This run uses the ASAP7 PDK with modified .lib files. The gates' delay, capacitance and power values were changed, so the results differ from those of the original ASAP7. The other PDK files (.lef, .gds, wire RC) are unchanged.

## src/rtl/exe_alu_stage_pkg.sv

```systemverilog
// -----------------------------------------------------------------------------
// exe_alu_stage_pkg
// Shared processor definitions for the execute stage: ALU opcode encodings and
// the bit positions of the N, Z, C and V flags inside the 4-bit status word.
// No ports (package).
// -----------------------------------------------------------------------------
package exe_alu_stage_pkg;

    // ALU opcodes as issued by the decode stage. CMP/TST/LDR/STR reuse
    // SUB/AND/ADD with their write enables already suppressed upstream.
    typedef enum logic [3:0] {
        OP_NOP = 4'b0000,
        OP_MOV = 4'b0001,
        OP_ADD = 4'b0010,
        OP_ADC = 4'b0011,
        OP_SUB = 4'b0100,
        OP_SBC = 4'b0101,
        OP_AND = 4'b0110,
        OP_ORR = 4'b0111,
        OP_EOR = 4'b1000,
        OP_MVN = 4'b1001
    } alu_op_e;

    // Status word layout: {N, Z, C, V}
    localparam int unsigned FLAG_N = 3;
    localparam int unsigned FLAG_Z = 2;
    localparam int unsigned FLAG_C = 1;
    localparam int unsigned FLAG_V = 0;

endpackage

```

## src/rtl/exe_alu_stage_alu.sv

```systemverilog
// -----------------------------------------------------------------------------
// alu
// Purely combinational ALU for the execute stage. Produces the result and the
// candidate next NZCV word; the caller decides whether the flags are committed.
// Ports:
//   exe_cmd     in   4      ALU opcode
//   val_1       in   DATA_W operand 1
//   val_2       in   DATA_W shifter-operand output
//   status_cur  in   4      current registered {N,Z,C,V} (carry-in, C/V hold)
//   result      out  DATA_W ALU result
//   status_next out  4      next {N,Z,C,V}
// -----------------------------------------------------------------------------
module alu
    import exe_alu_stage_pkg::*;
#(
    parameter int DATA_W = 32
) (
    input  logic [3:0]        exe_cmd,
    input  logic [DATA_W-1:0] val_1,
    input  logic [DATA_W-1:0] val_2,
    input  logic [3:0]        status_cur,
    output logic [DATA_W-1:0] result,
    output logic [3:0]        status_next
);

    logic [DATA_W:0] wide_s;
    logic            is_add_s;
    logic            is_sub_s;
    logic            c_in_s;

    assign c_in_s = status_cur[FLAG_C];

    // Opcode decode and the DATA_W+1 bit arithmetic; bit DATA_W is carry/borrow.
    always_comb begin
        wide_s   = {(DATA_W+1){1'b0}};
        is_add_s = 1'b0;
        is_sub_s = 1'b0;
        case (exe_cmd)
            OP_MOV: wide_s = {1'b0, val_2};
            OP_MVN: wide_s = {1'b0, ~val_2};
            OP_ADD: begin
                wide_s   = {1'b0, val_1} + {1'b0, val_2};
                is_add_s = 1'b1;
            end
            OP_ADC: begin
                wide_s   = {1'b0, val_1} + {1'b0, val_2} + {{DATA_W{1'b0}}, c_in_s};
                is_add_s = 1'b1;
            end
            OP_SUB: begin
                wide_s   = {1'b0, val_1} - {1'b0, val_2};
                is_sub_s = 1'b1;
            end
            OP_SBC: begin
                wide_s   = {1'b0, val_1} - {1'b0, val_2} - {{DATA_W{1'b0}}, ~c_in_s};
                is_sub_s = 1'b1;
            end
            OP_AND: wide_s = {1'b0, val_1 & val_2};
            OP_ORR: wide_s = {1'b0, val_1 | val_2};
            OP_EOR: wide_s = {1'b0, val_1 ^ val_2};
            default: wide_s = {(DATA_W+1){1'b0}};
        endcase
    end

    assign result = wide_s[DATA_W-1:0];

    // Flag generation: N/Z always follow the result, C/V only for arithmetic.
    always_comb begin
        status_next         = status_cur;
        status_next[FLAG_N] = result[DATA_W-1];
        status_next[FLAG_Z] = (result == {DATA_W{1'b0}});
        if (is_add_s) begin
            status_next[FLAG_C] = wide_s[DATA_W];
            status_next[FLAG_V] = (val_1[DATA_W-1] == val_2[DATA_W-1]) &&
                                  (result[DATA_W-1] != val_1[DATA_W-1]);
        end else if (is_sub_s) begin
            // Carry is the inverted borrow: 1 means no borrow occurred.
            status_next[FLAG_C] = ~wide_s[DATA_W];
            status_next[FLAG_V] = (val_1[DATA_W-1] != val_2[DATA_W-1]) &&
                                  (result[DATA_W-1] != val_1[DATA_W-1]);
        end else begin
            status_next[FLAG_C] = status_cur[FLAG_C];
            status_next[FLAG_V] = status_cur[FLAG_V];
        end
    end

endmodule

```

## src/rtl/exe_alu_stage.sv

```systemverilog
// -----------------------------------------------------------------------------
// exe_alu_stage
// Execute pipeline stage: one-cycle ALU with the EXE/MEM pipeline register and
// the NZCV status register. Priority at each edge: rst > flush > freeze > load.
// Ports:
//   clk, rst (async, active-low)
//   freeze        in  hold all state (downstream stall)
//   flush         in  kill captured instruction (valid/enables cleared)
//   in_valid      in  issue-stage instruction valid
//   exe_cmd       in  ALU opcode
//   s_update      in  instruction writes NZCV
//   val_1, val_2  in  operands
//   wb_en_in, mem_r_en_in, mem_w_en_in, dest_in, st_val_in  in  pass-through
//   out_valid, alu_res, wb_en, mem_r_en, mem_w_en, dest, st_val  out  registered
//   status        out registered {N,Z,C,V}
// -----------------------------------------------------------------------------
module exe_alu_stage
    import exe_alu_stage_pkg::*;
#(
    parameter int DATA_W = 32
) (
    input  logic              clk,
    input  logic              rst,
    input  logic              freeze,
    input  logic              flush,
    input  logic              in_valid,
    input  logic [3:0]        exe_cmd,
    input  logic              s_update,
    input  logic [DATA_W-1:0] val_1,
    input  logic [DATA_W-1:0] val_2,
    input  logic              wb_en_in,
    input  logic              mem_r_en_in,
    input  logic              mem_w_en_in,
    input  logic [3:0]        dest_in,
    input  logic [DATA_W-1:0] st_val_in,
    output logic              out_valid,
    output logic [DATA_W-1:0] alu_res,
    output logic              wb_en,
    output logic              mem_r_en,
    output logic              mem_w_en,
    output logic [3:0]        dest,
    output logic [DATA_W-1:0] st_val,
    output logic [3:0]        status
);

    logic              out_valid_r;
    logic [DATA_W-1:0] alu_res_r;
    logic              wb_en_r;
    logic              mem_r_en_r;
    logic              mem_w_en_r;
    logic [3:0]        dest_r;
    logic [DATA_W-1:0] st_val_r;
    logic [3:0]        status_r;

    logic [DATA_W-1:0] result_s;
    logic [3:0]        status_next_s;

    // The ALU sees the registered flags, so an ADC right behind an S-setting
    // instruction picks up the carry written at the very same edge.
    alu #(
        .DATA_W (DATA_W)
    ) u_alu (
        .exe_cmd     (exe_cmd),
        .val_1       (val_1),
        .val_2       (val_2),
        .status_cur  (status_r),
        .result      (result_s),
        .status_next (status_next_s)
    );

    // Pipeline and status registers; flush leaves data and status untouched.
    always_ff @(posedge clk or negedge rst) begin
        if (!rst) begin
            out_valid_r <= 1'b0;
            alu_res_r   <= {DATA_W{1'b0}};
            wb_en_r     <= 1'b0;
            mem_r_en_r  <= 1'b0;
            mem_w_en_r  <= 1'b0;
            dest_r      <= 4'b0000;
            st_val_r    <= {DATA_W{1'b0}};
            status_r    <= 4'b0000;
        end else if (flush) begin
            out_valid_r <= 1'b0;
            wb_en_r     <= 1'b0;
            mem_r_en_r  <= 1'b0;
            mem_w_en_r  <= 1'b0;
        end else if (!freeze) begin
            out_valid_r <= in_valid;
            alu_res_r   <= result_s;
            wb_en_r     <= wb_en_in & in_valid;
            mem_r_en_r  <= mem_r_en_in & in_valid;
            mem_w_en_r  <= mem_w_en_in & in_valid;
            dest_r      <= dest_in;
            st_val_r    <= st_val_in;
            if (in_valid && s_update) begin
                status_r <= status_next_s;
            end
        end
    end

    assign out_valid = out_valid_r;
    assign alu_res   = alu_res_r;
    assign wb_en     = wb_en_r;
    assign mem_r_en  = mem_r_en_r;
    assign mem_w_en  = mem_w_en_r;
    assign dest      = dest_r;
    assign st_val    = st_val_r;
    assign status    = status_r;

endmodule
```

## config.mk

```make
export PLATFORM = asap7
export DESIGN_NAME = exe_alu_stage
export DESIGN_NICKNAME = d
export VERILOG_FILES = /design/src/rtl/exe_alu_stage_pkg.sv /design/src/rtl/exe_alu_stage_alu.sv /design/src/rtl/exe_alu_stage.sv
export SDC_FILE = /design/constraint.sdc
export NUM_CORES = 1
export LEC_CHECK = 0
export BC_NLDM_LIB_FILES = /design/modified/asap7sc7p5t_AO_RVT_FF_nldm_211120.lib /design/modified/asap7sc7p5t_INVBUF_RVT_FF_nldm_220122.lib /design/modified/asap7sc7p5t_OA_RVT_FF_nldm_211120.lib /design/modified/asap7sc7p5t_SIMPLE_RVT_FF_nldm_211120.lib /design/modified/asap7sc7p5t_SEQ_RVT_FF_nldm_220123.lib
export BUFFER_PORTS_ARGS = -buffer_cell BUFx4_ASAP7_75t_R
export CORE_ASPECT_RATIO = 0.7
export CORE_MARGIN = 1.5
export CORE_UTILIZATION = 65
export CORNER = BC
export DETAILED_ROUTE_END_ITERATION = 8
export PLACE_DENSITY = 0.9
export SYNTH_ARGS = -nofsm -noshare
export SYNTH_HDL_FRONTEND = slang
export SYNTH_SLANG_ARGS = --single-unit
```

## constraint.sdc

```tcl
# times in ps, capacitances in fF
create_clock -name clk -period 970 [get_ports clk]
set_input_delay 97 -clock clk [delete_from_list [all_inputs] [get_ports clk]]
set_output_delay 97 -clock clk [all_outputs]
set_load 5 [all_outputs]
```

## asap7_excerpts/config.mk

```make
# Some lines of asap7/config.mk
# A value set with ?= is a default, which the design's own settings replace.
export DONT_USE_CELLS          = *x1p*_ASAP7* *xp*_ASAP7*
export DONT_USE_CELLS          += SDF* ICG*
export IO_PLACER_H             ?= M4
export IO_PLACER_V             ?= M5
export MIN_ROUTING_LAYER       ?= M2
export MIN_CLK_ROUTING_LAYER   ?= M4
export MAX_ROUTING_LAYER       ?= M7
```

## asap7_excerpts/tech.lef

```lef
# Some lines of asap7/lef/asap7_tech_1x_201209.lef
LAYER M2
  TYPE ROUTING ;
  DIRECTION HORIZONTAL ;
  WIDTH 0.018 ;
  PITCH 0.045 0.036 ;
END M2
LAYER M3
  TYPE ROUTING ;
  DIRECTION VERTICAL ;
  PITCH 0.036 ;
  WIDTH 0.018 ;
END M3
LAYER M4
  TYPE ROUTING ;
  DIRECTION HORIZONTAL ;
  PITCH 0.048 ;
  WIDTH 0.024 ;
END M4
LAYER M5
  TYPE ROUTING ;
  DIRECTION VERTICAL ;
  PITCH 0.048 ;
  WIDTH 0.024 ;
END M5
LAYER M6
  TYPE ROUTING ;
  DIRECTION HORIZONTAL ;
  PITCH 0.064 ;
  WIDTH 0.032 ;
END M6
LAYER M7
  TYPE ROUTING ;
  DIRECTION VERTICAL ;
  PITCH 0.064 ;
  WIDTH 0.032 ;
  TYPE ROUTING ;
  DIRECTION VERTICAL ;
END M7
# Some lines of asap7/lef/asap7sc7p5t_28_R_1x_220121a.lef
SITE asap7sc7p5t
  CLASS CORE ;
  SIZE 0.054 BY 0.270 ;
END asap7sc7p5t
```

## asap7_excerpts/setRC.tcl

```tcl
# Some lines of asap7/setRC.tcl
# Resistance in kohm and capacitance in fF, per um of wire. Final timing uses extracted values instead.
set_layer_rc -layer M2 -resistance 4.62311E-02 -capacitance 1.84542E-01
set_layer_rc -layer M3 -resistance 3.63251E-02 -capacitance 1.53955E-01
set_layer_rc -layer M4 -resistance 2.03083E-02 -capacitance 1.89434E-01
set_layer_rc -layer M5 -resistance 1.93005E-02 -capacitance 1.71593E-01
set_layer_rc -layer M6 -resistance 1.18619E-02 -capacitance 1.76146E-01
set_layer_rc -layer M7 -resistance 1.25311E-02 -capacitance 1.47030E-01
set_wire_rc -signal -resistance 3.23151E-02 -capacitance 1.73323E-01
set_wire_rc -clock -resistance 5.13971E-02 -capacitance 1.44549E-01
```

## asap7_excerpts/modified/cells.lib

```liberty
/* Modified .lib (not the original ASAP7 values) */
/* An excerpt, not the whole library; the values are the modified ones that the flow read. It holds,
   for a selection of cell families, the type with the most total area after synthesis of run 1. It
   also covers part of the worst setup path after synthesis of run 1. Some of that path's arcs have
   their delay table, with only the index points near the path's slews and loads. Where several
   tables fit an arc's edges, the slowest sets its delay; tables that set no delay on this path are
   left out. The other tables are samples, cut to their first index points. Units and nominal
   conditions, the same in each file, are given once. Everything else is left out. */
/* /design/modified/asap7sc7p5t_AO_RVT_FF_nldm_211120.lib (modified) */
library (asap7sc7p5t_AO_RVT_FF_nldm_211120) {
  delay_model : table_lookup;
  capacitive_load_unit (1,ff);
  leakage_power_unit : "1pW";
  time_unit : "1ps";
  voltage_unit : "1V";
  nom_voltage : 0.77;
  lu_table_template (delay_template_7x7_x1) {
    variable_1 : input_net_transition;
    variable_2 : total_output_net_capacitance;
  }
  power_lut_template (power_template_7x7_x1) {
    variable_1 : input_transition_time;
    variable_2 : total_output_net_capacitance;
  }
  cell (AO21x1_ASAP7_75t_R) {
    area : 0.08748;
    leakage_power () {
      value : 89.3965;
    }
    pin (Y) {
      direction : output;
      function : "(A1 * A2) + (B)";
      internal_power () {
        related_pin : "B";
        when : "(!A1 * !A2)";
        rise_power (power_template_7x7_x1) {
          index_1 ("5, 10");
          index_2 ("0.72, 1.44, 2.88");
          values ( \
            "0.225459, 0.236066, 0.245264", \
            "0.214633, 0.223361, 0.232882" \
          );
        }
      }
    }
    pin (A1) {
      direction : input;
      capacitance : 0.533207;
    }
    pin (A2) {
      direction : input;
      capacitance : 0.545389;
    }
    pin (B) {
      direction : input;
      capacitance : 0.545638;
    }
  }
  cell (AOI21x1_ASAP7_75t_R) {
    area : 0.11664;
    pin (Y) {
      direction : output;
      function : "(!A1 * !B) + (!A2 * !B)";
      timing () {
        related_pin : "A2";
        timing_sense : negative_unate;
        timing_type : combinational;
        cell_rise (delay_template_7x7_x1) {
          index_1 ("10, 20");
          index_2 ("0.72, 1.44");
          values ( \
            "6.93261, 8.42361", \
            "8.36176, 10.0844" \
          );
        }
      }
    }
    pin (A1) {
      direction : input;
      capacitance : 1.06622;
    }
    pin (A2) {
      direction : input;
      capacitance : 0.937202;
    }
    pin (B) {
      direction : input;
      capacitance : 1.06779;
    }
  }
}
/* /design/modified/asap7sc7p5t_INVBUF_RVT_FF_nldm_220122.lib (modified) */
library (asap7sc7p5t_INVBUF_RVT_FF_nldm_211120) {
  lu_table_template (delay_template_7x7_x1) {
    variable_1 : input_net_transition;
    variable_2 : total_output_net_capacitance;
  }
  cell (BUFx2_ASAP7_75t_R) {
    area : 0.0729;
    leakage_power () {
      value : 69.5829;
    }
    pin (Y) {
      direction : output;
      function : "A";
    }
    pin (A) {
      direction : input;
      capacitance : 0.565501;
    }
  }
  cell (BUFx3_ASAP7_75t_R) {
    area : 0.08748;
    pin (Y) {
      direction : output;
      function : "A";
      timing () {
        related_pin : "A";
        timing_sense : positive_unate;
        timing_type : combinational;
        cell_rise (delay_template_7x7_x1) {
          index_1 ("5, 10");
          index_2 ("2.88, 5.76");
          values ( \
            "13.6688, 16.6536", \
            "15.2209, 18.1943" \
          );
        }
      }
    }
    pin (A) {
      direction : input;
      capacitance : 0.679643;
    }
  }
  cell (INVx1_ASAP7_75t_R) {
    area : 0.04374;
    leakage_power () {
      value : 36.204;
    }
    pin (Y) {
      direction : output;
      function : "!A";
      timing () {
        related_pin : "A";
        timing_sense : negative_unate;
        timing_type : combinational;
        cell_rise (delay_template_7x7_x1) {
          index_1 ("5, 10, 20");
          index_2 ("0.72, 1.44, 2.88");
          values ( \
            "4.99362, 6.89237, 10.6104", \
            "6.41468, 8.50924, 12.2106", \
            "8.42575, 11.208, 15.5921" \
          );
        }
      }
    }
    pin (A) {
      direction : input;
      capacitance : 0.608507;
    }
  }
}
/* /design/modified/asap7sc7p5t_OA_RVT_FF_nldm_211120.lib (modified) */
library (asap7sc7p5t_OA_RVT_FF_nldm_211120) {
  lu_table_template (delay_template_7x7_x1) {
    variable_1 : input_net_transition;
    variable_2 : total_output_net_capacitance;
  }
  cell (OA21x2_ASAP7_75t_R) {
    area : 0.10206;
    leakage_power () {
      value : 120.761;
    }
    pin (Y) {
      direction : output;
      function : "(A1 * B) + (A2 * B)";
      timing () {
        related_pin : "A1";
        timing_sense : positive_unate;
        timing_type : combinational;
        cell_rise (delay_template_7x7_x1) {
          index_1 ("5, 10, 20");
          index_2 ("1.44, 2.88, 5.76");
          values ( \
            "18.4627, 21.45, 26.5668", \
            "20.1879, 23.1758, 28.2887", \
            "23.4955, 26.4526, 31.5551" \
          );
        }
      }
    }
    pin (A1) {
      direction : input;
      capacitance : 0.482318;
    }
    pin (A2) {
      direction : input;
      capacitance : 0.505822;
    }
    pin (B) {
      direction : input;
      capacitance : 0.49633;
    }
  }
}
/* /design/modified/asap7sc7p5t_SIMPLE_RVT_FF_nldm_211120.lib (modified) */
library (asap7sc7p5t_SIMPLE_RVT_FF_nldm_250407) {
  lu_table_template (delay_template_7x7) {
    variable_1 : input_net_transition;
    variable_2 : total_output_net_capacitance;
  }
  power_lut_template (power_template_7x7) {
    variable_1 : input_transition_time;
    variable_2 : total_output_net_capacitance;
  }
  cell (AND2x2_ASAP7_75t_R) {
    area : 0.08748;
    cell_leakage_power : 81.3367;
    leakage_power () {
      value : 81.3367;
    }
    pin (Y) {
      direction : output;
      function : "(A * B)";
    }
    pin (A) {
      direction : input;
      capacitance : 0.407179;
    }
    pin (B) {
      direction : input;
      capacitance : 0.415448;
    }
  }
  cell (AND5x1_ASAP7_75t_R) {
    area : 0.11664;
    pin (Y) {
      direction : output;
      function : "(A * B * C * D * E)";
      timing () {
        related_pin : "D";
        timing_sense : positive_unate;
        timing_type : combinational;
        cell_rise (delay_template_7x7) {
          index_1 ("5, 10, 20");
          index_2 ("5.76, 11.52, 23.04");
          values ( \
            "60.9443, 83.5471, 126.812", \
            "62.0294, 84.6544, 127.941", \
            "63.9095, 86.5057, 129.795" \
          );
        }
      }
    }
    pin (A) {
      direction : input;
      capacitance : 0.407362;
    }
    pin (B) {
      direction : input;
      capacitance : 0.375148;
    }
    pin (C) {
      direction : input;
      capacitance : 0.374131;
    }
    pin (D) {
      direction : input;
      capacitance : 0.373899;
    }
    pin (E) {
      direction : input;
      capacitance : 0.403492;
    }
  }
  cell (FAx1_ASAP7_75t_R) {
    area : 0.20412;
    pin (CON) {
      direction : output;
      function : "(!A * !B) + (!A * !CI) + (!B * !CI)";
      timing () {
        related_pin : "CI";
        timing_sense : negative_unate;
        timing_type : combinational;
        when : "(A * !B)";
        cell_fall (delay_template_7x7) {
          index_1 ("10, 20");
          index_2 ("1.44, 2.88");
          values ( \
            "18.913, 26.2056", \
            "22.5772, 29.8896" \
          );
        }
      }
    }
    pin (SN) {
      direction : output;
      function : "(A * B * !CI) + (A * !B * CI) + (!A * B * CI) + (!A * !B * !CI)";
    }
    pin (A) {
      direction : input;
      capacitance : 2.02285;
    }
    pin (B) {
      direction : input;
      capacitance : 2.21956;
    }
    pin (CI) {
      direction : input;
      capacitance : 1.63478;
    }
  }
  cell (MAJx2_ASAP7_75t_R) {
    area : 0.13122;
    cell_leakage_power : 120.469;
    leakage_power () {
      value : 120.469;
    }
    pin (Y) {
      direction : output;
      function : "(A * B) + (A * C) + (B * C)";
    }
    pin (A) {
      direction : input;
      capacitance : 0.653488;
    }
    pin (B) {
      direction : input;
      capacitance : 1.23819;
    }
    pin (C) {
      direction : input;
      capacitance : 1.06629;
    }
  }
  cell (NAND2x1_ASAP7_75t_R) {
    area : 0.08748;
    cell_leakage_power : 71.5623;
    leakage_power () {
      value : 71.5623;
    }
    pin (Y) {
      direction : output;
      function : "(!A) + (!B)";
      timing () {
        related_pin : "B";
        timing_sense : negative_unate;
        timing_type : combinational;
        cell_rise (delay_template_7x7) {
          index_1 ("10, 20, 40");
          index_2 ("0.72, 1.44");
          values ( \
            "8.42818, 10.7097", \
            "10.8499, 13.8672", \
            "14.3961, 18.3492" \
          );
        }
      }
    }
    pin (A) {
      direction : input;
      capacitance : 0.766076;
    }
    pin (B) {
      direction : input;
      capacitance : 0.76719;
    }
  }
  cell (NOR2x1_ASAP7_75t_R) {
    area : 0.08748;
    cell_leakage_power : 49.084;
    leakage_power () {
      value : 49.084;
    }
    pin (Y) {
      direction : output;
      function : "(!A * !B)";
      timing () {
        related_pin : "A";
        timing_sense : negative_unate;
        timing_type : combinational;
        cell_rise (delay_template_7x7) {
          index_1 ("5, 10");
          index_2 ("0.72, 1.44");
          values ( \
            "5.90341, 7.54702", \
            "6.96379, 8.65986" \
          );
        }
      }
    }
    pin (A) {
      direction : input;
      capacitance : 0.827974;
    }
    pin (B) {
      direction : input;
      capacitance : 0.839184;
    }
  }
  cell (OR2x2_ASAP7_75t_R) {
    area : 0.08748;
    cell_leakage_power : 81.1672;
    leakage_power () {
      value : 81.1672;
    }
    pin (Y) {
      direction : output;
      function : "(A) + (B)";
    }
    pin (A) {
      direction : input;
      capacitance : 0.533931;
    }
    pin (B) {
      direction : input;
      capacitance : 0.531999;
    }
  }
  cell (OR3x1_ASAP7_75t_R) {
    area : 0.08748;
    pin (Y) {
      direction : output;
      function : "(A) + (B) + (C)";
      timing () {
        related_pin : "C";
        timing_sense : positive_unate;
        timing_type : combinational;
        cell_fall (delay_template_7x7) {
          index_1 ("5, 10");
          index_2 ("0.72, 1.44, 2.88");
          values ( \
            "27.6473, 31.2413, 37.2043", \
            "28.8855, 32.478, 38.4395" \
          );
        }
      }
    }
    pin (A) {
      direction : input;
      capacitance : 0.607936;
    }
    pin (B) {
      direction : input;
      capacitance : 0.570264;
    }
    pin (C) {
      direction : input;
      capacitance : 0.601029;
    }
  }
  cell (TIEHIx1_ASAP7_75t_R) {
    area : 0.04374;
    cell_leakage_power : 0.743768;
    leakage_power () {
      value : 0.743768;
    }
    pin (H) {
      direction : output;
      function : "1";
    }
  }
  cell (XNOR2x2_ASAP7_75t_R) {
    area : 0.16038;
    cell_leakage_power : 117.317;
    leakage_power () {
      value : 117.317;
    }
    pin (Y) {
      direction : output;
      function : "(A * B) + (!A * !B)";
      timing () {
        related_pin : "B";
        timing_sense : negative_unate;
        timing_type : combinational;
        when : "!A";
        cell_fall (delay_template_7x7) {
          index_1 ("5, 10, 20, 40");
          index_2 ("1.44, 2.88");
          values ( \
            "36.3488, 40.189", \
            "38.1249, 41.9576", \
            "40.9522, 44.7867", \
            "44.8637, 48.663" \
          );
        }
      }
      internal_power () {
        related_pin : "B";
        rise_power (power_template_7x7) {
          index_1 ("5, 10, 20");
          index_2 ("1.44, 2.88, 5.76");
          values ( \
            "1.97314, 2.00428, 2.03071", \
            "1.95429, 1.98357, 2.01161", \
            "1.94286, 1.97272, 2.00103" \
          );
        }
      }
    }
    pin (A) {
      direction : input;
      capacitance : 0.822502;
    }
    pin (B) {
      direction : input;
      capacitance : 0.770898;
    }
  }
}
/* /design/modified/asap7sc7p5t_SEQ_RVT_FF_nldm_220123.lib (modified) */
library (asap7sc7p5t_SEQ_RVT_FF_nldm_220123) {
  lu_table_template (delay_template_7x7) {
    variable_1 : input_net_transition;
    variable_2 : total_output_net_capacitance;
  }
  power_lut_template (passive_power_template_7x1) {
    variable_1 : input_transition_time;
  }
  cell (DFFASRHQNx1_ASAP7_75t_R) {
    area : 0.37908;
    leakage_power () {
      value : 154.444;
    }
    pin (QN) {
      direction : output;
      function : "IQN";
      timing () {
        related_pin : "CLK";
        timing_sense : non_unate;
        timing_type : rising_edge;
        cell_rise (delay_template_7x7) {
          index_1 ("5, 10");
          index_2 ("0.72, 1.44, 2.88");
          values ( \
            "54.677, 59.9042, 68.532", \
            "56.9193, 62.1615, 70.7934" \
          );
        }
      }
    }
    pin (CLK) {
      direction : input;
      capacitance : 0.412585;
      internal_power () {
        when : "(!D * !RESETN * !SETN * !QN)";
        rise_power (passive_power_template_7x1) {
          index_1 ("5, 10");
          values ( \
            "0.565305, 0.557125" \
          );
        }
      }
    }
    pin (D) {
      direction : input;
      capacitance : 0.511212;
    }
    pin (RESETN) {
      direction : input;
      capacitance : 0.658385;
    }
    pin (SETN) {
      direction : input;
      capacitance : 0.954857;
    }
    ff (IQN,IQNN) {
      clear : "!SETN";
      clocked_on : "CLK";
      next_state : "!D";
      preset : "!RESETN";
    }
  }
}
```

# results with the modified .lib
---- Word level (Yosys, flattened, before mapping) ----
Cells that the tools add are included.
cells by class
  reduce and logical (&&, ||, !) cells .... 10
  $add $sub $neg .......................... 4
  mux-type cells .......................... 13
  bitwise logic cells ..................... 11
  equal/unequal tests ..................... 13
operators by type and width
  cell                                                    count
  case mux 33 bit (9 select lines)                        1
  adder 32 x 32 -> 33 bit                                 1
  adder 33 x 1 -> 33 bit                                  1
  subtractor 32 x 32 -> 33 bit                            1
  subtractor 33 x 1 -> 33 bit                             1
  bitwise AND 32 bit                                      1
  zero test 32 bit                                        1
  inverter 32 bit                                         1
  OR 32 bit                                               1
  bitwise XOR 32 bit                                      1
  == test 4 x 3 -> 1 bit (second input constant)          4
  2-to-1 mux 1 bit                                        10
  == test 4 x 2 -> 1 bit (second input constant)          2
  == test 4 bit (second input constant)                   2
  == test 4 x 1 -> 1 bit (second input constant)          1
  2-to-1 mux 2 bit                                        2
  inverter 1 bit                                          4
  AND reduction 4 bit                                     1
  OR reduction 2 bit                                      2
  bitwise AND 1 bit                                       3
  logical AND 1 bit                                       3
  AND reduction 3 bit                                     1
  inequality test 1 bit                                   2
  inequality test 2 x 1 -> 1 bit (second input constant)  1
  other kinds (3)                                         3
word-level totals
  bits of input ports ..................... 113
  logic and storage cells ................. 60
  bits in registers ....................... 76
  output and inout port bits .............. 76

---- Depth between registers and ports, before layout ----
Gate-level depths: netlist of run 1.
  depth in word-level cells ............... 7
  mapped depth ............................ 18
  gate-level depth less buffers ........... 17

---- By module ----
From an unflattened synthesis of run 1, not the netlist that was laid out.
unflattened totals
  cell total of the unflattened synthesis .. 1626
  area total of the unflattened synthesis .. 189.365 µm²
modules (own cells, without submodules)
  module         cells each  area an instance (µm²)  instances  sequential area each (µm²)
  alu            1298        140.201                 1          0.000
  exe_alu_stage  328         49.164                  1          28.810

---- Worst setup path after synthesis of run 1 ----
OpenSTA, ideal clock, no wires.
  path kind ............................... input -> register
  from .................................... input val_2[0]
  to ...................................... register status_r[2] (netlist: status[2])
  cell stages on the path ................. 18
  data arrival time ....................... 612.2 ps
  buffers on the path ..................... 2
  setup time .............................. 21.5 ps
  slack ................................... 336.3 ps
  data required time ...................... 948.5 ps
  cells stage by stage .................... BUFx3 > AND2x2 > FAx1 > NAND2x1 > AO221x1 > AND2x2 > XNOR2x2 > AO211x2 > OR3x1 > OR5x1 > OR5x1 > OR5x1 > OR2x2 > XNOR2x1 > AOI21x1 > AND5x1 > AO32x1 > BUFx2
on the way
  word-level cells in the longest chain between the ends .. 4
  elaborated cells between the ends (all ways) .. 10
  those cells by class .................... add/sub (4); mux (1); bitwise (4); reduce/logical (1)
RTL lines
  element                                                                         RTL line                                          source
  start, declared                                                                 exe_alu_stage.sv:30                               input logic [DATA_W-1:0] val_2,
  subtractor 32 x 32 -> 33 bit / adder 32 x 32 -> 33 bit (equally long branches)  -
  subtractor 33 x 1 -> 33 bit / adder 33 x 1 -> 33 bit (equally long branches)    exe_alu_stage_alu.sv:54, exe_alu_stage_alu.sv:46
  case mux 33 bit (9 select lines) (*)                                            exe_alu_stage_alu.sv:38                           case (exe_cmd)
  zero test 32 bit (*)                                                            exe_alu_stage_alu.sv:70                           status_next[FLAG_Z] = (result == {DATA_W{1'b0}});
  end signal, assigned                                                            exe_alu_stage.sv:96                               status_r <= status_next_s;
  end, declared                                                                   exe_alu_stage.sv:53                               logic [3:0] status_r;
Every way passes the cells marked *; elsewhere a longest branch is shown, timed or not.
A chain may end at the register's enable or synchronous reset.

---- Worst setup path after layout of run 1 ----
  from .................................... input val_1[0]
  to ...................................... register status_r[0] (netlist: status[0])
on the way
  word-level cells in the longest chain between the ends .. 7
  elaborated cells between the ends (all ways) .. 10
  those cells by class .................... add/sub (4); eq/ne (1); mux (3); reduce/logical (2)
RTL lines
  element                                                                         RTL line                                          source
  start, declared                                                                 exe_alu_stage.sv:29                               input logic [DATA_W-1:0] val_1,
  subtractor 32 x 32 -> 33 bit / adder 32 x 32 -> 33 bit (equally long branches)  -
  subtractor 33 x 1 -> 33 bit / adder 33 x 1 -> 33 bit (equally long branches)    exe_alu_stage_alu.sv:54, exe_alu_stage_alu.sv:46
  case mux 33 bit (9 select lines) (*)                                            exe_alu_stage_alu.sv:38
  inequality test 1 bit (*)                                                       exe_alu_stage_alu.sv:74, exe_alu_stage_alu.sv:79
  logical AND 1 bit                                                               exe_alu_stage_alu.sv:78                           status_next[FLAG_V] = (val_1[DATA_W-1] != val_2[DATA_W-1]) &&
  2-to-1 mux 2 bit                                                                exe_alu_stage_alu.sv:75                           end else if (is_sub_s) begin
  2-to-1 mux 2 bit (*)                                                            exe_alu_stage_alu.sv:71                           if (is_add_s) begin
Every way passes the cells marked *; elsewhere a longest branch is shown, timed or not. The select of a mux whose other input is x is not followed.

---- Cells and area after synthesis of run 1, for the excerpt's cell types ----
instances and area
  cell              count  area of all instances (µm²)
  DFFASRHQNx1       76     28.810
  XNOR2x2           94     15.076
  AO21x1            161    14.084
  AND2x2            135    11.810
  NAND2x1           82     7.173
  INVx1             140    6.124
  BUFx2             81     5.905
  MAJx2             44     5.774
  OA21x2            54     5.511
  OR2x2             50     4.374
  AOI21x1           35     4.082
  OR3x1             35     3.062
  NOR2x1            32     2.799
  AND5x1            13     1.516
  BUFx3             7      0.612
  FAx1              2      0.408
  TIEHIx1           1      0.044
  other types (41)  472    63.277
  all cells         1514   180.442

---- Cell delays on the worst setup path before layout of run 1 ----
OpenSTA, ideal clock, no wires.
start of the path
  path kind ............................... input -> register
  input arrival ........................... 97.0 ps
arcs
  cell     arc        edge in and out  slew at the input (ps)  load (fF)  cell delay (ps)  arrival at the output (ps)
  BUFx3    A to Y     rise to rise     0.0                     5.07       14.4             111.4
  AND2x2   B to Y     rise to rise     13.7                    1.63       24.6             136.0
  FAx1     CI to CON  rise to fall     12.9                    2.43       25.0             161.0
  NAND2x1  B to Y     fall to rise     39.5                    0.49       13.1             174.0
  AO221x1  B1 to Y    rise to rise     14.3                    2.27       19.5             193.5
  AND2x2   B to Y     rise to rise     14.6                    1.23       24.0             217.5
  XNOR2x2  B to Y     rise to fall     11.5                    2.43       41.2             258.6
  AO211x2  B to Y     fall to fall     17.3                    1.85       16.1             274.7
  OR3x1    C to Y     fall to fall     7.0                     0.48       27.0             301.7
  OR5x1    D to Y     fall to fall     10.4                    1.61       50.1             351.9
  OR5x1    E to Y     fall to fall     22.7                    2.78       58.9             410.8
  OR5x1    D to Y     fall to fall     31.0                    4.20       66.3             477.1
  OR2x2    B to Y     fall to fall     40.6                    1.29       35.3             512.4
  XNOR2x1  B to Y     fall to fall     12.2                    0.94       23.2             535.5
  AOI21x1  A2 to Y    fall to rise     15.4                    1.14       8.6              544.2
  AND5x1   D to Y     rise to rise     10.6                    0.40       41.1             585.3
  AO32x1   A2 to Y    rise to rise     15.0                    0.57       14.4             599.7
  BUFx2    A to Y     rise to rise     7.6                     0.51       12.5             612.2
end of the path
  data arrival time ....................... 612.2 ps
  data required time ...................... 948.5 ps
  slack ................................... 336.3 ps

# results with the modified .lib
==> results of run 1 <==
-- power by group --
part	switching (mW)	internal, mW
clock	0.0339	0.0398
sequential	0.00751	0.201
combinational	0.195	0.301
-- stage by stage --
step / setup WS [ps] / hold slack [ps]
finish: 333 / 48.8
global route: 320 / 52.6
CTS: 338 / 54.6
detailed placement: 289 / 54.2
global placement: 298 / 51.4
floorplan: 336 / 49.3
-- flip-flops by register name, indices dropped and copies added, names as in the netlist --
name / flops
st_val: 32
out_valid: 1
dest: 4
mem_w_en: 1
mem_r_en: 1
alu_res: 32
wb_en: 1
status: 4
-- cells in the mapped netlist (all sizes together) (24+ instances only) --
library cell    n
AO21          161
INV           142
AND2          137
XNOR2         105
BUF           100
AND3           91
NAND2          82
DFFASRHQN      76
XOR2           58
OA21           54
OR2            51
AO221          48
AO32           44
MAJ            44
OAI21          40
OR3            38
AOI21          35
NOR2           32
AND4           24
-- critical path: cells and delay by family --
kind / cells / cell delay (ps)
simple gates: 8 / 332
xor+xnor: 3 / 98
compound gates: 4 / 74
buf+inv: 2 / 31
fa+ha+maj: 1 / 26
-- worst paths after layout --
path / startpoint / end / slack, ps
max in group asynchronous: rst / alu_res[0]$_DFFE_PN0P_ / 880
worst min-delay path: rst / st_val[18]$_DFFE_PN0P_ / 49
worst max-delay path: val_1[0] / status[0]$_DFFE_PN0P_ / 333
worst max register to register: status[1]$_DFFE_PN0P_ / status[0]$_DFFE_PN0P_ / 405
min in group clk: alu_res[6]$_DFFE_PN0P_ / alu_res[6]$_DFFE_PN0P_ / 54
worst min register to register: alu_res[6]$_DFFE_PN0P_ / alu_res[6]$_DFFE_PN0P_ / 54
-- area by class of cell --
class                   count  area (sq um)
clock buffers              12          1.44
clock inverters             2         0.117
fillers                  1364          74.1
inverters                 142          6.25
multi-input cells        1195           137
flip-flops and latches     76          28.8
well taps                 102          2.97
tie cells                  76          3.32
repair buffers            191          19.4
-- cells by family after synthesis --
group	synth area share, %
buf+inv	8.01
xor+xnor	14.6
fa+ha+maj	3.43
simple gates	26.0
other cells	0.0242
flops	16.0
compound gates	32.0
-- routing by layer --
| layer | up-vias | part of all wire (%) |
|---|---|---|
| M1 | 5683 | - |
| M2 | 8391 | 35 |
| M3 | 1690 | 42 |
| M4 | 143 | 21 |
| M5 | 2 | 2.1 |
| M6 | 0 | 0 |
| M7 | - | 0 |
==> impl_metrics.toml, run 1 <==
[clock_tree]
numCtsBuffers = 9
cts.sinks = 76
cts.clk_slew.worst_paths_ps = 16
clk_latency_ps = 46
cts_resized = 0
cts_setup_buffers = 0
root_buffer = "BUFx4"
cts_hold_repair.buffers = 0
cts.htree.levels = 3
clock_path_buffers = 2
cts_tree = "done"

[place]
dp.cells = 1782
place_area_sq_um = 198
place.gp.congestion = 0.636
port_buffers = 188
dp_hpwl_mm = 3.85

[die]
start_util_pct = 65.9
num_rows = 51
die_area_sq_um = 388
fp.dieH_um = 16.9
core_area_sq_um = 274
die_w_um = 22.9
pin_count = 189

[finish]
final_cell_mix = "BUFx4, AO21x1, INVx1, AND2x2, XNOR2x2"
final_core_util_pct = 72.9
final_common_cell = "BUFx4"
synthToLayoutAreaGrowth_pct = 10.6
fin_nets = 1806
antenna_cells = 0
final_cells = 1796
final_area_sq_um = 200
drive_gt1_share_pct = 41.6

[sta]
setup_tns_ps = 0
hold_viol = 0
finalSetupViolations = 0
worstMarginPinSlew_ps = 257
slew_headroom_pct = 19.6
max_clock_freq_mhz = 1570
slew_violations = 0
fin_crit_ps = 637
fin_crit_sh_pct = 65.7
skew_ps = 1.88
rsz0062_at_grt = "false"

[synthesis]
yosysSeqAreaShare_pct = 16.0
synthesis.area_sq_um = 180
synth_ff_type = "DFFASRHQNx1"
synth_cells = 1514
synthArstFlopShare_pct = 100
synth.ff_latch_count = 76
yosys_warnings = 1
yosysTopAreaCell = "DFFASRHQNx1"
syn_avg_cell_area_sq_um = 0.119
synth_top_area_share_pct = 16.0
synthDistinctLibCells = 58
synth_area_leaders = "DFFASRHQNx1, XNOR2x2, AO21x1"

[detailed_routing]
viasPerCell = 8.86
route.antenna.remaining_nets = 0
drt_first_pass_iters = 4
drcViolationCount = 0
wl_m2_mm = 1.70
wire_per_inst_um = 2.69
drt_wl_total_mm = 4.84
dr_total_vias = 15900
dr.first_iter.drc_count = 625
wl_m3_mm = 2.04
wl_m4_um = 997

[grt]
grt_remaining_overflow = 0
grt_max_degree = 82
m2_usage_pct = 37.6
grt.total_usage_pct = 14.4
busiest_layer = "M2"
grtUsagem4_pct = 6.00
grt_pass1_vias = 13300
use_m3_pct = 24.8
grt_pass1_wl_mm = 7.27

[worst_setup_path]
reg2reg_depth = 13
cp.arrival_ps = 663
crit_path_end_kind = "register"
path_common_cell = "OR5x1"
worstSetupPathType = "primary input to register"
crit_path_max_incr_delay_ps = 71
critPathMaxFanout = 7
worstSetupStartpointType = "primary input"
crit_slowest_cell = "OR5x1"
worstPathRequired_ps = 996
path_cells = "BUFx4 > INVx1 > AND2x2 > FAx1 > NAND2x1 > AO221x1 > AND2x2 > XNOR2x2 > AO211x2 > OR3x1 > OR5x1 > OR5x1 > OR5x1 > OR4x1 > XNOR2x1 > AOI221x1 > XNOR2x1 > OAI22x1"

[min_path]
hp-class = "primary input to async pin"

[power]
report.power.total_mw = 0.778
leakagePower_nw = 113
powerDensity_nw_per_um2 = 3900
irDropWorstVdd_mv = 1.71

[outcome]
status = "finished clean"

[run]
maxCapViolCount = 0
(Power assumes the default switching activity.)
==> run 2, diff against run 1 <==
CORE_UTILIZATION = 54   (was 65)
PLACE_DENSITY = 0.8   (was 0.9)
clock period = 570 ps   (was 970 ps; I/O delays follow)
# results with the modified .lib
==> impl_metrics.toml, run 2 (synthesized netlist as in run 1, its figures left out) <==
[worst_setup_path]
r2r_start = "status[1]$_DFFE_PN0P_"
startpoint = "val_1[0]"
r2r_end = "status[2]$_DFFE_PN0P_"
crit_end = "status[2]$_DFFE_PN0P_"
r2r_setup_slack_ps = 46
reg2reg_depth = 14
worstSetupStartpointType = "primary input"
crit_path_end_kind = "register"
worstSetupPathType = "primary input to register"
worstPathRequired_ps = 590
critPathMaxFanout = 4
cp.arrival_ps = 583

[detailed_routing]
wire_per_inst_um = 2.66
viasPerCell = 8.36
drt_first_pass_iters = 4
drcViolationCount = 0
route.antenna.remaining_nets = 0
dr_total_vias = 16200
dr.first_iter.drc_count = 651
drt_wl_total_mm = 5.17

[power]
netSwitchingFraction_pct = 29.9
clockPowerShare_pct = 11.9
p_comb_share_pct = 63.3
power_switching_mw = 0.427
p_int_mw = 0.999
leakagePower_nw = 123
powerDensity_nw_per_um2 = 6700
irDropWorstVdd_mv = 4.98
p_seq_share_pct = 24.8

[grt]
grt_pass1_wl_mm = 7.73
grt_pass1_vias = 14000
grt.total_usage_pct = 13.0
grt_max_degree = 82
grt_remaining_overflow = 0

[sta]
max_clock_freq_mhz = 1780
fin_crit_ps = 563
worstMarginPinSlew_ps = 193
rsz0062_at_grt = "false"
skew_ps = 1.11
slew_violations = 0
fin_crit_sh_pct = 98.8
hold_viol = 0
finalSetupViolations = 0
slew_headroom_pct = 39.7

[place]
port_buffers = 188
dp_hpwl_mm = 4.19
place.gp.congestion = 0.625
dp.cells = 1923

[finish]
fillCellCount = 1757
fin_nets = 1940
drive_gt1_share_pct = 46.1
final_cell_mix = "BUFx4, AO21x1, INVx1, BUFx3, AND2x2"
synthToLayoutAreaGrowth_pct = 18.0
antenna_cells = 0
final_common_cell = "BUFx4"
final_cells = 1942
final_core_util_pct = 64.5

[die]
die_area_sq_um = 455
start_util_pct = 54.7
core_area_sq_um = 330
pin_count = 189
die_w_um = 24.8
num_rows = 56
fp.dieH_um = 18.3

[clock_tree]
cts.clk_slew.worst_paths_ps = 12
numCtsBuffers = 9
clock_path_buffers = 2
cts_tree = "done"
root_buffer = "BUFx8"
cts.htree.levels = 3
cts.sinks = 76
clk_latency_ps = 40

[outcome]
status = "finished clean"

[run]
maxCapViolCount = 0

[min_path]
hp-class = "primary input to async pin"
run 2: cell types whose count changed in the layout (fill, tap and decap cells not counted), moves of 2 or more:
cell / before / now
BUFx4: 197 / 188
BUFx8: 3 / 9
AND2x4: 2 / 4
AND2x2: 135 / 133
BUFx3: 3 / 134
BUFx6f: 0 / 3
run 2: worst min-delay path by stage:
stage	cells after the start	slack (ps)	from	endpoint
6_report	1	22	rst	st_val[20]$_DFFE_PN0P_
3_5_place_dp	1	52	alu_res[6]$_DFFE_PN0P_	alu_res[6]$_DFFE_PN0P_
5_1_grt	2	22	flush	mem_w_en$_DFFE_PN0P_
4_1_cts	2	22	flush	mem_w_en$_DFFE_PN0P_
2_1_floorplan	0	32	rst	alu_res[0]$_DFFE_PN0P_
3_3_place_gp	1	52	alu_res[6]$_DFFE_PN0P_	alu_res[6]$_DFFE_PN0P_
run 2: what timing repair did:
action | in CTS | in global routing
setup buffers | 0 | 3
resized for setup | 0 | 0
hold buffers | 0 | 0
setup endpoints to repair | 0 | 1
run 2: area by class of cell:
type	instances	area, sq um	area share, %
Inverter	142	6.25	2.94
Multi-Input combinational cell	1195	138	64.6
Clock inverter	5	0.365	0.171
Sequential cell	76	28.8	13.5
Tie cell	76	3.32	1.56
Tap cell	112	3.27	1.53
Timing Repair Buffer	325	31.3	14.7
Clock buffer	11	1.97	0.925
run 2: critical path, cell delays in order:
cell and delay [ps]:
BUFx4 17, INVx1 8, AND2x4 22, FAx1 24
NAND2x1 13, AO221x1 22, AND2x4 22, XNOR2x2 39
AO211x2 15, OR3x1 28, OR5x1 52, OR5x1 61
BUFx3 21, OR4x2 48, XNOR2x1 26, AOI221x1 12
AND5x1 38, AND5x1 43, AO32x1 14
run 2: metrics by stage:
step,power (mW),hold slack (ps),setup TNS [ps],instance area [sq um],worst slack (ps)
2_1_floorplan,1.05,32.0,-10.5,184,-7.82
3_3_place_gp,1.25,51.6,-144,210,-26.3
3_5_place_dp,1.25,52.1,-192,210,-35.4
4_1_cts,1.42,22.4,0,213,5.46
5_1_grt,1.46,21.9,0,213,0.674
6_report,1.43,22.1,0,213,6.85
run 2: metal layers:
layer | up-vias | wire length (um) | track usage [%]
M6 | 0 | 0 | 0
M3 | 1497 | 2200 | 22.8
M4 | 118 | 1000 | 5.78
M1 | 5949 | - | -
M5 | 0 | 97 | 1.73
M2 | 8668 | 1870 | 33.8
M7 | - | 0 | 0
run 2: power by group through the flow:
stage	combinational, mW	sequential (mW)	clock [mW]
detailed placement	0.894	0.360	0
floorplan	0.687	0.359	0
CTS	0.895	0.355	0.170
finish	0.902	0.354	0.170
global route	0.925	0.355	0.177
global placement	0.887	0.360	0
==> run 3, diff against run 2 <==
ABC_AREA = 1   (was unset)
CORE_UTILIZATION = 55   (was 54)
# results with the modified .lib
==> impl_metrics.toml, run 3 <==
[worst_setup_path]
critPathMaxFanout = 21
path_buf_inv = 4
startpoint = "exe_cmd[0]"
r2r_start = "status[1]$_DFFE_PN0P_"
crit_path_max_incr_delay_ps = 64
reg2reg_depth = 17
worstSetupStartpointType = "primary input"
worstPathRequired_ps = 606
cp.arrival_ps = 416
cp_num_cells = 24
r2r_setup_slack_ps = 217
crit_end = "status[2]$_DFFE_PN0P_"
crit_path_end_kind = "register"
worstSetupPathType = "primary input to register"
path_cells = "BUFx4 > INVx1 > NOR2x1 > NAND2x1 > INVx1 > NOR2x1 > AOI21x1 > AOI21x1 > NAND2x1 > NOR2x1 > NAND2x1 > NOR2x1 > NAND2x1 > NOR2x1 > NAND2x1 > NOR2x1 > NAND3x1 > NOR2x1 > NAND2x1 > NOR3x1 > NAND2x1 > NOR3x1 > AOI21x1 > INVx2"
crit_slowest_cell = "INVx1"
cp_top_family = "simple AND/OR/NAND/NOR gates"
r2r_end = "status[2]$_DFFE_PN0P_"

[grt]
grt_pass1_wl_mm = 8.85
grt_max_degree = 77
grt_pass1_vias = 16400
grt_remaining_overflow = 0
grt.total_usage_pct = 13.0

[finish]
synthToLayoutAreaGrowth_pct = 11.7
final_core_util_pct = 62.5
fin_nets = 2484
final_common_cell = "NOR2x1"
antenna_cells = 0
final_cells = 2495
final_cell_mix = "NOR2x1, INVx1, AOI21x1, NAND2x1, BUFx4"
drive_gt1_share_pct = 15.4

[run]
maxCapViolCount = 0

[sta]
fin_crit_ps = 380
finalSetupViolations = 0
rsz0062_at_grt = "false"
fin_ws_ps = 190
skew_ps = 2.45
hold_viol = 0
setup_tns_ps = 0
fin_crit_sh_pct = 66.7
max_clock_freq_mhz = 2630
worstMarginPinSlew_ps = 185
slew_headroom_pct = 42.3
slew_violations = 0

[clock_tree]
cts.htree.levels = 3
clock_path_buffers = 2
cts.sinks = 76
cts_tree = "done"
numCtsBuffers = 9
cts_setup_buffers = 0
cts_hold_repair.buffers = 0
cts.clk_slew.worst_paths_ps = 12
root_buffer = "BUFx8"
cts_resized = 0
clk_latency_ps = 41

[detailed_routing]
wl_m4_mm = 1.08
viasPerCell = 7.46
dr_total_vias = 18600
wl_m2_mm = 2.18
drt_wl_total_mm = 5.85
dr.first_iter.drc_count = 303
wire_per_inst_um = 2.34
drt_first_pass_iters = 4
route.antenna.remaining_nets = 0
wl_m3_mm = 2.45
drcViolationCount = 0

[synthesis]
synth.ff_latch_count = 76
synth_common_cells = "NOR2x1, INVx1, AOI21x1, NAND2x1, AO21x1"
yosysTopAreaCell = "NOR2x1"
synth_ff_type = "DFFASRHQNx1"
synthesis.area_sq_um = 220
synthDistinctLibCells = 36
yosysSeqAreaShare_pct = 13.1
synthArstFlopShare_pct = 100
syn_avg_cell_area_sq_um = 0.103
yosys_warnings = 1
synth_area_leaders = "NOR2x1, AOI21x1, DFFASRHQNx1"
synth_top_area_share_pct = 21.2
synth_cells = 2128
synth_most_common_cell = "NOR2x1"

[die]
core_area_sq_um = 392
die_area_sq_um = 530
start_util_pct = 56.0
die_w_um = 26.9
pin_count = 189
fp.dieH_um = 19.7
num_rows = 61

[outcome]
status = "finished clean"

[place]
dp.cells = 2480
port_buffers = 188
dp_hpwl_mm = 5.15
place.gp.congestion = 0.664
preCtsSetupSlack_ps = 154

[power]
leakagePower_nw = 126
powerDensity_nw_per_um2 = 5080
irDropWorstVdd_mv = 2.07

[min_path]
hp-class = "primary input to async pin"
-- run 3: kinds of logic (layout without fill, tap and decap cells) --
family / Yosys count / in the layout / share of synthesized area [%]
and+or+nand+nor: 971 / 971 / 44.2
AOI/OAI and AO/OA: 594 / 594 / 31.7
buffers and inverters: 478 / 648 / 10.4
DFF: 76 / 76 / 13.1
xor gates and xnor gates: 6 / 6 / 0.445
adders and majority gates: 2 / 2 / 0.186
other: 1 / 76 / 0.0199
-- run 3: layout make-up --
class / instances / area (sq um)
Timing Repair Buffer: 193 / 19.6
Sequential cell: 76 / 28.8
Tap cell: 122 / 3.56
Clock buffer: 10 / 1.75
Fill cell: 2180 / 147
Clock inverter: 5 / 0.335
Tie cell: 76 / 3.32
Multi-Input combinational cell: 1573 / 168
Inverter: 440 / 19.9
-- run 3: worst min path at each step --
stage                              to  slack (ps)  cells past startpoint
2_1_floorplan  alu_res[0]$_DFFE_PN0P_          32                      0
3_3_place_gp    out_valid$_DFFE_PN0P_          56                      2
3_5_place_dp   alu_res[5]$_DFFE_PN0P_          56                      2
4_1_cts             wb_en$_DFFE_PN0P_          23                      3
5_1_grt           dest[2]$_DFFE_PN0P_          22                      1
6_report       st_val[31]$_DFFE_PN0P_          12                      1
-- run 3: through the flow --
stage	instance area [sq um]	total power, mW	hold slack (ps)
floorplan	223	0.926	32.0
global placement	243	1.08	56.1
detailed placement	243	1.09	56.3
CTS	245	1.24	23.0
global route	245	1.28	22.0
finish	245	1.25	11.9
-- run 3: power breakdown --
group,internal (mW),total (mW),leakage (nW),switching [mW]
clock network,0.0898,0.153,1.45,0.0629
logic,0.338,0.752,118,0.414
registers,0.327,0.342,6.94,0.0145
-- run 3: routing by layer --
metal	vias up	track usage [%]	share of wire (%)
M1	7153	-	-
M2	9823	33.1	37
M3	1525	23.1	42
M4	111	5.63	18
M5	2	1.70	2.0
M6	0	0.136	0.10
M7	-	0	0
